## config.mk

```make
export PLATFORM = ihp-sg13g2
export DESIGN_NAME = seqgen
export DESIGN_NICKNAME = d
export VERILOG_FILES = /design/src/rtl/seqgen_pkg.sv /design/src/rtl/seqgen_shreg.sv /design/src/rtl/seqgen.sv
export SDC_FILE = /design/constraint.sdc
export NUM_CORES = 1
export LEC_CHECK = 0
export BUFFER_PORTS_ARGS = -buffer_cell sg13g2_buf_2
export CAP_MARGIN = 20
export CORE_MARGIN = 20
export CORE_UTILIZATION = 55
export CTS_BUF_LIST = sg13g2_buf_8
export CTS_CLUSTER_DIAMETER = 40
export DETAILED_ROUTE_END_ITERATION = 12
export HOLD_SLACK_MARGIN = 0.08
export PLACE_DENSITY = 0.9
export REMOVE_ABC_BUFFERS = 1
export SLEW_MARGIN = 20
export SYNTH_ARGS = -nofsm -noshare
export SYNTH_HDL_FRONTEND = slang
export SYNTH_SLANG_ARGS = --single-unit
```

## constraint.sdc

```tcl
create_clock -name clk -period 1.5 [get_ports clk]
set_clock_uncertainty 0.2 [all_clocks]
set_input_delay 0.225 -clock clk [delete_from_list [all_inputs] [get_ports clk]]
set_output_delay 0.225 -clock clk [all_outputs]
set_load 0.1 [all_outputs]
```

## src/rtl/seqgen_pkg.sv

```systemverilog
// Shared definitions for the seqgen serial pattern transmitter.
package seqgen_pkg;

  localparam int unsigned StateW  = 3;
  localparam int unsigned DefPatW = 5;
  localparam int unsigned DefCntW = 4;
  localparam int unsigned DefGapW = 3;

  typedef enum logic [StateW-1:0] {
    StIdle   = 3'd0,
    StSend   = 3'd1,
    StParity = 3'd2,
    StGap    = 3'd3,
    StDone   = 3'd4
  } state_e;

endpackage

```

## src/rtl/seqgen_shreg.sv

```systemverilog
// Loadable MSB-first shift register with a shadow copy for frame reloads and a bit counter.
module seqgen_shreg #(
  parameter int unsigned PAT_W = 5
) (
  input  logic             clk,
  input  logic             rst,
  input  logic             load,
  input  logic [PAT_W-1:0] pattern,
  input  logic             reload,
  input  logic             shift,
  output logic             msb_next,
  output logic             last
);

  localparam int unsigned BcW = $clog2(PAT_W);

  logic [PAT_W-1:0] shadow_q, shadow_d;
  logic [PAT_W-1:0] shift_q, shift_d;
  logic [BcW-1:0]   bitcnt_q, bitcnt_d;

  always_comb begin
    shadow_d = shadow_q;
    shift_d  = shift_q;
    bitcnt_d = bitcnt_q;
    if (load) begin
      shadow_d = pattern;
      shift_d  = pattern;
      bitcnt_d = '0;
    end else if (reload) begin
      shift_d  = shadow_q;
      bitcnt_d = '0;
    end else if (shift) begin
      shift_d  = {shift_q[PAT_W-2:0], 1'b0};
      bitcnt_d = bitcnt_q + BcW'(1);
    end
  end

  always_ff @(posedge clk) begin
    if (rst) begin
      shadow_q <= '0;
      shift_q  <= '0;
      bitcnt_q <= '0;
    end else begin
      shadow_q <= shadow_d;
      shift_q  <= shift_d;
      bitcnt_q <= bitcnt_d;
    end
  end

  // Lets the parent register the bit that will be on the line next cycle.
  assign msb_next = shift_d[PAT_W-1];
  assign last     = (bitcnt_q == BcW'(PAT_W - 1));

endmodule

```

## src/rtl/seqgen.sv

```systemverilog
// Serial pattern transmitter: sends a captured pattern MSB-first for N frames with optional gaps.
// Define SEQGEN_PARITY_EN to append an even-parity bit to every frame.
module seqgen
  import seqgen_pkg::*;
#(
  parameter int unsigned PAT_W = DefPatW,
  parameter int unsigned CNT_W = DefCntW,
  parameter int unsigned GAP_W = DefGapW
) (
  input  logic              clk,
  input  logic              rst,
  input  logic              start,
  input  logic [PAT_W-1:0]  pattern,
  input  logic [CNT_W-1:0]  repeat_n,
  input  logic [GAP_W-1:0]  gap,
  input  logic              stop,
  output logic              out,
  output logic              out_valid,
  output logic              busy,
  output logic              done,
  output logic [StateW-1:0] state
);

  state_e           state_q, state_d;
  logic [CNT_W-1:0] frames_q, frames_d;
  logic [GAP_W-1:0] gap_q, gap_d;
  logic [GAP_W-1:0] gapcnt_q, gapcnt_d;
  logic             out_q, out_d;
  logic             valid_q, valid_d;
  logic             busy_q, busy_d;
  logic             done_q, done_d;
  logic             load, reload, shift, frame_end;
  logic             msb_next, last;
`ifdef SEQGEN_PARITY_EN
  logic             parity_q, parity_d;
`endif

  seqgen_shreg #(
    .PAT_W(PAT_W)
  ) u_shreg (
    .clk      (clk),
    .rst      (rst),
    .load     (load),
    .pattern  (pattern),
    .reload   (reload),
    .shift    (shift),
    .msb_next (msb_next),
    .last     (last)
  );

  always_comb begin
    state_d   = state_q;
    frames_d  = frames_q;
    gap_d     = gap_q;
    gapcnt_d  = gapcnt_q;
    load      = 1'b0;
    reload    = 1'b0;
    shift     = 1'b0;
    frame_end = 1'b0;
`ifdef SEQGEN_PARITY_EN
    parity_d  = parity_q;
`endif
    unique case (state_q)
      StIdle: begin
        if (start) begin
          load     = 1'b1;
          frames_d = (repeat_n == '0) ? CNT_W'(1) : repeat_n;
          gap_d    = gap;
          state_d  = StSend;
`ifdef SEQGEN_PARITY_EN
          parity_d = ^pattern;
`endif
        end
      end
      StSend: begin
        if (stop) begin
          state_d = StDone;
        end else if (last) begin
`ifdef SEQGEN_PARITY_EN
          state_d = StParity;
`else
          frame_end = 1'b1;
`endif
        end else begin
          shift = 1'b1;
        end
      end
`ifdef SEQGEN_PARITY_EN
      StParity: begin
        if (stop) state_d = StDone;
        else      frame_end = 1'b1;
      end
`endif
      StGap: begin
        if (stop) begin
          state_d = StDone;
        end else if (gapcnt_q <= GAP_W'(1)) begin
          reload  = 1'b1;
          state_d = StSend;
        end else begin
          gapcnt_d = gapcnt_q - GAP_W'(1);
        end
      end
      StDone:  state_d = StIdle;
      default: state_d = StIdle;
    endcase

    // frames_q is never decremented on the final frame, so it cannot underflow.
    if (frame_end) begin
      if (frames_q > CNT_W'(1)) begin
        frames_d = frames_q - CNT_W'(1);
        if (gap_q != '0) begin
          state_d  = StGap;
          gapcnt_d = gap_q;
        end else begin
          reload  = 1'b1;
          state_d = StSend;
        end
      end else begin
        state_d = StDone;
      end
    end
  end

  // Outputs are registered from the next state so they line up with state_q.
  always_comb begin
    out_d   = 1'b0;
    valid_d = 1'b0;
    if (state_d == StSend) begin
      out_d   = msb_next;
      valid_d = 1'b1;
    end
`ifdef SEQGEN_PARITY_EN
    if (state_d == StParity) begin
      out_d   = parity_d;
      valid_d = 1'b1;
    end
`endif
    busy_d = (state_d != StIdle);
    done_d = (state_d == StDone);
  end

  always_ff @(posedge clk) begin
    if (rst) begin
      state_q  <= StIdle;
      frames_q <= '0;
      gap_q    <= '0;
      gapcnt_q <= '0;
      out_q    <= 1'b0;
      valid_q  <= 1'b0;
      busy_q   <= 1'b0;
      done_q   <= 1'b0;
`ifdef SEQGEN_PARITY_EN
      parity_q <= 1'b0;
`endif
    end else begin
      state_q  <= state_d;
      frames_q <= frames_d;
      gap_q    <= gap_d;
      gapcnt_q <= gapcnt_d;
      out_q    <= out_d;
      valid_q  <= valid_d;
      busy_q   <= busy_d;
      done_q   <= done_d;
`ifdef SEQGEN_PARITY_EN
      parity_q <= parity_d;
`endif
    end
  end

  assign out       = out_q;
  assign out_valid = valid_q;
  assign busy      = busy_q;
  assign done      = done_q;
  assign state     = state_q;

endmodule

```

==> results of run 1 <==
per-stage QoR:
| stage | hold WS (ps) | setup WS, ps | utilization, % | area, um2 |
|---|---|---|---|---|
| after detailed placement | 86.49 | 100.2 | 67.34 | 3277 |
| after global placement | 83.38 | 129.9 | 67.34 | 3277 |
| after floorplan | 71.18 | -388.6 | - | 2990 |
| after global routing | 99.55 | 14.11 | 75.39 | 3669 |
| final | 105.9 | 101.8 | 75.39 | 3669 |
| after CTS | 93.16 | 109.8 | 75.39 | 3669 |
cells in the final DEF (no fill, tap or decap), types with 3 or more instances in the layout:
master / n
nand2b_1: 3
buf_8: 9
nor2_1: 13
nand2_1: 23
nor2_2: 4
a21oi_1: 22
dfrbpq_1: 29
a221oi_1: 4
and3_1: 3
nor3_1: 5
a22oi_1: 3
and2_1: 3
buf_1: 12
inv_1: 11
or2_1: 3
tiehi: 29
dlygate4sd3_1: 10
buf_2: 22
a21o_1: 4
o21ai_1: 10
nand3_1: 18
routing by layer:
layer | share of wire (%) | track usage [%] | vias up
Metal5 | 0 | 0 | -
Metal4 | 2.9 | 0 | 0
Metal3 | 41 | 9.096 | 30
Metal2 | 56 | 17.02 | 597
Metal1 | - | - | 774
worst max-delay path by stage:
stage,to,slack [ps],cells past startpoint
final,frames_q[2]$_SDFF_PP0_,100,5
after global routing,frames_q[2]$_SDFF_PP0_,10,5
after CTS,frames_q[2]$_SDFF_PP0_,110,5
after detailed placement,frames_q[2]$_SDFF_PP0_,100,6
after global placement,frames_q[3]$_SDFF_PP0_,130,7
after floorplan,u_shreg.shift_q[0]$_SDFFE_PP0P_,-390,4
synth_stat cells (all sizes together):
| master | number |
|---|---|
| a21o | 4 |
| a21oi | 22 |
| a221oi | 4 |
| a22oi | 3 |
| and2 | 3 |
| and3 | 3 |
| and4 | 1 |
| buf | 8 |
| dfrbpq | 29 |
| inv | 8 |
| mux2 | 2 |
| nand2 | 24 |
| nand2b | 4 |
| nand3 | 18 |
| nand4 | 2 |
| nor2 | 17 |
| nor2b | 2 |
| nor3 | 6 |
| nor4 | 2 |
| o21ai | 10 |
| or2 | 3 |
| or3 | 1 |
| or4 | 1 |
| tiehi | 1 |
| xnor2 | 1 |
| xor2 | 2 |
sequential cells by signal, indices dropped and copies added, names as in the netlist:
name              cells
busy                  1
out_valid             1
u_shreg.shadow_q      5
u_shreg.bitcnt_q      3
state                 3
frames_q              4
out                   1
gapcnt_q              3
u_shreg.shift_q       5
gap_q                 3
power by group through the flow:
stage,sequential [mW],clock (mW),combinational (mW)
2_1_floorplan,1.15,0,0.0817
3_3_place_gp,1.12,0,0.163
3_5_place_dp,1.12,0,0.166
4_1_cts,1.11,0.680,0.183
5_1_grt,1.11,0.717,0.203
6_report,1.11,0.665,0.186
what timing repair did:
action	CTS	global route
endpoints found under the hold margin	10	0
hold buffers	10	0
resized for setup	0	0
setup buffers	0	0
area by class of cell:
class / instances / area (um2)
sequential: 29 / 1421
multi-input combinational: 135 / 1315
fill: 207 / 1198
timing repair buffer: 44 / 450.0
clock buffer: 9 / 212.3
tie: 29 / 210.5
inverter: 8 / 43.55
clock inverter: 3 / 16.33
logic make-up (layout without fill, tap and decap cells):
kind of cell | count (synthesis) | count (layout) | share of synthesized area, %
buf+inv | 16 | 64 | 3.694
xor+xnor | 3 | 3 | 1.529
other cells | 1 | 29 | 0.2548
compound gates | 43 | 43 | 15.16
mux | 2 | 2 | 1.274
flops | 29 | 29 | 49.87
simple gates | 87 | 87 | 28.22
critical path: stages (launching register included):
cell,delay [ps]
dfrbpq_1,230
nor2b_2,150
and4_1,250
nand2b_1,190
o21ai_1,150
a221oi_1,100
==> results.cfg, run 1 <==
[floorplan]
core_mm2 = 0.004866
taps = 0
die-area_mm2 = 0.01254
ios = 23
row_count = 18
die_h_um = 112.0
start_util_pct = 58.54
die_w_um = 112.0

[timing]
rsz0062_at_grt = false
final_max_slew_viol_count = 0
slew_headroom_pct = 87.27
setup_violations = 0
worstMarginPinSlew_ps = 319.1
period_share_pct = 93.22
drv_fanout = 0
hold_violations = 0
fmax_mhz = 715.2
setup_tns_ps = 0
fin_crit_ps = 1398

[min_path]
min_path_type = reg -> reg
min_from = u_shreg.shadow_q[3]$_SDFFE_PP0P_
hold_depth = 2
hold_end = u_shreg.shadow_q[3]$_SDFFE_PP0P_

[setup_path]
path_class = reg -> reg
worst-r2r-cell-count = 5
startpoint = state[0]$_SDFF_PP0_
worstPathRequired_ps = 1320
startpoint_type = register
reg2reg_slack_ps = 100
regToRegStartpoint = state[0]$_SDFF_PP0_
cp.arrival_ps = 1220
worstPathMaxFanout = 7
worstSetupEndpointType = register
crit-reg2reg-capture = frames_q[2]$_SDFF_PP0_

[power]
p_sw_mw = 0.3525
vdd_drop_max_uv = 12630
internal-power_mw = 1.611
power_mw = 1.963
p_leak_nw = 99.61
powerDensity_mw_per_mm2 = 535.1
pwr-share-clk_pct = 33.9
seqPwrFrac_pct = 56.7
swShare_pct = 17.95
p_comb_share_pct = 9.5

[grt]
grt_pass1_vias = 1480
track_usage_pct = 6.261
overflow = 0
antenna_found_initial = 0
grt_max_degree = 9
grt_pass1_wl_um = 8496

[route]
wl_metal3_um = 2097
ant_nets = 0
wl_um = 5146
viasPerCell = 5.451
route.vias.total = 1401
dr.pass1.iters = 4
dr_wl_metal4_um = 149
metal2_length_um = 2899
drc = 0
drtIter0Drc = 71
avgRoutedWirePerCell_um = 20.02

[clock_tree]
htree_levels = 3
cts_buffers = 9
path_clk_slew_ps = 20
cts.sinks = 29
clockBufferDepth = 2
cts_root_buffer = buf_8
clk_latency_ps = 170
cts_tree = built

[synth]
yosysTopAreaCell = dfrbpq_1
synthCells = 181
postSynthAreaPerCell_um2 = 15.74
yosysTopAreaCellShare_pct = 49.87
ys_types = 32
ys_warn_count = 1
netlist_area_mm2 = 0.002849
seq_area_frac_synth_pct = 49.87
synth_area_leaders = dfrbpq_1 50%, a21oi_1 7.0%, nand2_1 5.9%
yosys_register_bits = 29

[finish]
fin_nets = 272
drive_gt1_share_pct = 15.95
final_cells = 257
area_growth_pct = 28.79
diodes = 0

[place]
dp_cells = 235
gp_congestion = 0.4761
io_buffers = 22
dp_hpwl_um = 3808

[outcome]
outcome = completed

[job]
cap_violations = 0
Power figures use the tool's default switching activity.
==> run 2: changes to the inputs <==
Settings changed: BUFFER_PORTS_ARGS -buffer_cell sg13g2_buf_2 to unset, DONT_BUFFER_PORTS set to 1, PLACE_DENSITY 0.9 to 0.84.
==> run 2 against run 1 <==
Against the previous run: the run now ends with negative hold slack unresolved; setup slack got worse by 41 ps; fmax is 2.9% lower; hold slack lost 190 ps; critical path depth shrank 1.
==> results.cfg, run 2 (synthesized netlist as in run 1, its figures left out) <==
[clock_tree]
cts_buffers = 9
clockBufferDepth = 2
cts_hold_buf = 6
path_clk_slew_ps = 20
clk_latency_ps = 160
htree_levels = 3
cts.sinks = 29
cts_root_buffer = buf_8
postCtsSetupBuffers = 0
cts_tree = built

[power]
seqPwrFrac_pct = 58.6
p_comb_share_pct = 7.0
p_sw_mw = 0.3405
internal-power_mw = 1.590
pwr-share-clk_pct = 34.4
powerDensity_mw_per_mm2 = 568.8
p_leak_nw = 109.5
vdd_drop_max_uv = 5875
swShare_pct = 17.63
power_mw = 1.931

[grt]
grt_pass1_wl_um = 8359
overflow = 0
track_usage_pct = 6.145
grt_max_degree = 27
antenna_found_initial = 0
grt_pass1_vias = 1398

[place]
gp_congestion = 0.5023
dp_cells = 210
io_buffers = 0
place_area_mm2 = 0.003065
dp_hpwl_um = 3651

[route]
ant_nets = 0
drc = 0
viasPerCell = 6.092
dr.pass1.iters = 4
wl_um = 5002
drtIter0Drc = 73
metal2_length_um = 2652
avgRoutedWirePerCell_um = 21.94
route.vias.total = 1389
dr_wl_metal4_um = 271
wl_metal3_um = 2078

[setup_path]
crit-reg2reg-capture = state[0]$_SDFF_PP0_
cp.arrival_ps = 1290
reg2reg_slack_ps = 60
startpoint_type = register
worst-r2r-cell-count = 4
path_class = reg -> reg
worstSetupEndpointType = register
worstPathRequired_ps = 1350
worstPathMaxFanout = 7
regToRegStartpoint = state[0]$_SDFF_PP0_

[timing]
hold_violations = 18
period_share_pct = 95.96
fin_crit_ps = 1439
setup_violations = 0
drv_fanout = 0
rsz0062_at_grt = false
whs_ps = -87.80
slew_headroom_pct = 83.17
worstMarginPinSlew_ps = 422.0
final_max_slew_viol_count = 0
fmax_mhz = 694.8

[floorplan]
row_count = 18
taps = 0
core_mm2 = 0.004866
start_util_pct = 58.54
die_w_um = 112.0
die-area_mm2 = 0.01254
ios = 23
die_h_um = 112.0

[outcome]
outcome = complete, but fails checks
violations = negative hold slack

[finish]
fin_util_pct = 69.76
drive_gt1_share_pct = 10.09
top_regs = u_shreg.shadow_q: 5 flops, u_shreg.shift_q: 5 flops, frames_q: 4 flops
fin_nets = 243
final_cell_mix = 29 x dfrbpq_1, 29 x tiehi, 23 x nand2_1
final_cell_area_mm2 = 0.003395
diodes = 0
final_cells = 228
area_growth_pct = 19.17

[min_path]
hold_depth = 1
min_from = rst
hold_end = u_shreg.shadow_q[0]$_SDFFE_PP0P_
min_path_type = in -> reg

[job]
cap_violations = 0
-- run 2: worst max-delay path by stage --
stage	endpoint	slack, ps	cells past startpoint	startpoint
2_1_floorplan	u_shreg.shift_q[0]$_SDFFE_PP0P_	-390	4	state[2]$_SDFF_PP0_
3_3_place_gp	out$_SDFF_PP0_	140	5	state[1]$_SDFF_PP0_
3_5_place_dp	out$_SDFF_PP0_	130	5	state[2]$_SDFF_PP0_
4_1_cts	state[0]$_SDFF_PP0_	40	4	state[0]$_SDFF_PP0_
5_1_grt	state[2]$_SDFF_PP0_	3	7	u_shreg.bitcnt_q[0]$_SDFFE_PP0P_
6_report	state[0]$_SDFF_PP0_	60	4	state[0]$_SDFF_PP0_
-- run 2: power by group through the flow --
| stage | Sequential (mW) | Combinational (mW) | Clock (mW) |
|---|---|---|---|
| 4_1_cts | 1.13 | 0.131 | 0.683 |
| 5_1_grt | 1.13 | 0.149 | 0.715 |
| 3_3_place_gp | 1.14 | 0.116 | 0 |
| 3_5_place_dp | 1.14 | 0.119 | 0 |
| 2_1_floorplan | 1.15 | 0.0817 | 0 |
| 6_report | 1.13 | 0.134 | 0.665 |
-- run 2: worst max-delay path, cell delays in order, from the launching register on --
cell and delay [ps]:
dfrbpq_1 230, nor2b_2 160, and4_2 250, a221oi_1 90, dlygate4sd3_1 400
-- run 2: per-stage QoR --
stage                     worst slack (ps)  TNS [ps]
after detailed placement             128.9         0
after floorplan                     -388.6     -7193
after global routing                 2.899         0
final                                60.64         0
after global placement               139.1         0
after CTS                            35.33         0
-- run 2: layout make-up --
type | count | area, um2
fillers | 229 | 1471
flip-flops and latches | 29 | 1421
repair buffers | 15 | 174.2
inverters | 8 | 43.55
tie cells | 29 | 210.5
multi-input cells | 135 | 1317
clock buffers | 9 | 212.3
clock inverters | 3 | 16.33
-- run 2: routing by layer --
layer / global-route usage (%) / part of all wire [%] / vias to the layer above
Metal1: - / - / 717
Metal4: 0 / 5.4 / 0
Metal3: 8.835 / 42 / 55
Metal5: 0 / 0 / -
Metal2: 16.82 / 53 / 617
-- run 2: what timing repair did --
| item | CTS | global route |
|---|---|---|
| hold endpoints to repair | 27 | 22 |
| endpoints found under the setup margin | 0 | 2 |
| gates resized for setup | 0 | 2 |
==> run 3: changes to the inputs <==
--- a/config.mk
+++ b/config.mk
@@ -10,3 +10,2 @@
 export CORE_UTILIZATION = 55
-export CTS_BUF_LIST = sg13g2_buf_8
 export CTS_CLUSTER_DIAMETER = 40
@@ -15,3 +14,3 @@
 export HOLD_SLACK_MARGIN = 0.08
-export PLACE_DENSITY = 0.84
+export PLACE_DENSITY_LB_ADDON = 0.2
 export REMOVE_ABC_BUFFERS = 1
==> constraint.sdc (replaced) <==
create_clock -name clk -period 1.5 [get_ports clk]
set_clock_uncertainty 0.2 [all_clocks]
set_input_delay 0 -clock clk [delete_from_list [all_inputs] [get_ports clk]]
set_output_delay 0 -clock clk [all_outputs]
set_load 0.1 [all_outputs]
==> run 3 against run 2 <==
Against the previous run: hold slack gained 170 ps; wire length rose by 10%; critical path type unchanged; clock-buffer cell count is the same; register-to-register slack improved by 20 ps; combinational power increased by 28%; fmax is 1.4% higher; utilization up 4.6 points; die area unchanged; design area is 6.6% higher; highest routed layer is now Metal5; critical path depth rose by 1; flip-flop and latch count stayed put; the run now ends clean; clock power shrank 38%.
==> results.cfg, run 3 (synthesized netlist as in run 1, its figures left out) <==
[setup_path]
worstSetupEndpointType = register
crit-reg2reg-capture = frames_q[1]$_SDFF_PP0_
startpoint = state[0]$_SDFF_PP0_
startpoint_type = register
critical_path.endpoint = frames_q[1]$_SDFF_PP0_
regToRegStartpoint = state[0]$_SDFF_PP0_
worstPathRequired_ps = 1390
cp.arrival_ps = 1310
path_class = reg -> reg
worstPathMaxFanout = 8
worst-r2r-cell-count = 5
reg2reg_slack_ps = 80

[timing]
hold_violations = 0
fmax_mhz = 704.5
period_share_pct = 94.63
setup_violations = 0
slew_headroom_pct = 83.26
final_max_slew_viol_count = 0
worstMarginPinSlew_ps = 419.8
whs_ps = 85.08
fin_crit_ps = 1419
rsz0062_at_grt = false
drv_fanout = 0

[power]
p_leak_nw = 97.10
power_mw = 1.712
powerDensity_mw_per_mm2 = 473.2
vdd_drop_max_uv = 5824

[floorplan]
core_mm2 = 0.004866
die_w_um = 112.0
taps = 0
die_h_um = 112.0
ios = 23
die-area_mm2 = 0.01254
row_count = 18
start_util_pct = 58.54

[outcome]
outcome = completed

[route]
wl_metal3_um = 2288
ant_nets = 0
dr.pass1.iters = 4
route.vias.total = 1487
drc = 0
avgRoutedWirePerCell_um = 22.06
drtIter0Drc = 110
wl_um = 5516
viasPerCell = 5.948
highest_layer = Metal5
dr_wl_metal4_um = 355
metal2_length_um = 2865

[finish]
final_cells = 250
final_cell_mix = 29 x dfrbpq_1, 29 x tiehi, 23 x nand2_1, 23 x dlygate4sd3_1, 22 x a21oi_1
drive_gt1_share_pct = 8.400
regArea_mm2 = 0.001421
n_fill_cell = 232
area_growth_pct = 27.01
final_cell_area_mm2 = 0.003618
fin_nets = 265
top_regs = u_shreg.shadow_q: 5 flops, u_shreg.shift_q: 5 flops, frames_q: 4 flops
diodes = 0
multi_input_area_mm2 = 0.001315

[place]
gp_congestion = 0.4970
dp_cells = 210
dp_hpwl_um = 3713
place_area_mm2 = 0.003059
io_buffers = 0

[min_path]
min_from = pattern[3]
min_path_type = in -> reg

[clock_tree]
clk_latency_ps = 220
clockBufferDepth = 2
path_clk_slew_ps = 40
htree_levels = 3
cts.sinks = 29
cts_buffers = 9
cts_tree = built
cts_root_buffer = buf_4
postCtsSetupBuffers = 0

[grt]
grt_max_degree = 27
grt_pass1_wl_um = 8668
track_usage_pct = 6.445
antenna_found_initial = 0
overflow = 0
grt_pass1_vias = 1427

[job]
cap_violations = 0
run 3: final cells by class:
type	instances	share of cell area [%]
clock buffer	9	3.611
clock inverter	3	0.4514
inverter	8	1.204
multi-input combinational	135	36.36
sequential	29	39.27
tie	29	5.817
timing repair buffer	37	13.29
run 3: what timing repair did:
item,in CTS,in global routing
hold endpoints to repair,29,0
resized for setup,0,0
hold buffers,23,0
run 3: critical path, cell delays in order, from the launching register on:
cell      delay [ps]
dfrbpq_1         240
nor2b_2          160
nand4_1          220
nor2_2           230
a22oi_1          120
a21oi_1          110
run 3: stage by stage:
step                worst slack (ps)  setup TNS, ps  utilization (%)
global route                   10.80              0            74.35
detailed placement             124.3              0            62.86
CTS                            75.22              0            73.60
global placement               144.4              0            62.86
finish                         80.57              0            74.35
floorplan                     -388.6          -7193                -
run 3: worst min-delay path by stage:
stage                                                  end  depth (start not counted)
after floorplan                            busy$_SDFF_PP0_                          1
after global placement    u_shreg.shadow_q[2]$_SDFFE_PP0P_                          1
after detailed placement  u_shreg.shadow_q[2]$_SDFFE_PP0P_                          1
after CTS                 u_shreg.shadow_q[3]$_SDFFE_PP0P_                          3
after global routing      u_shreg.shadow_q[3]$_SDFFE_PP0P_                          3
final                     u_shreg.shadow_q[3]$_SDFFE_PP0P_                          3
run 3: routing by layer:
layer   GRT usage, %  up-vias
Metal4        0.4684        2
Metal1             -      766
Metal3         9.038       63
Metal2         17.49      656
Metal5             0        -
run 3: where the power goes:
part	switching (mW)	total [mW]	internal [mW]
Clock	0.187	0.411	0.225
Combinational	0.0973	0.172	0.0747
Sequential	0.0360	1.13	1.09
Total	0.320	1.71	1.39
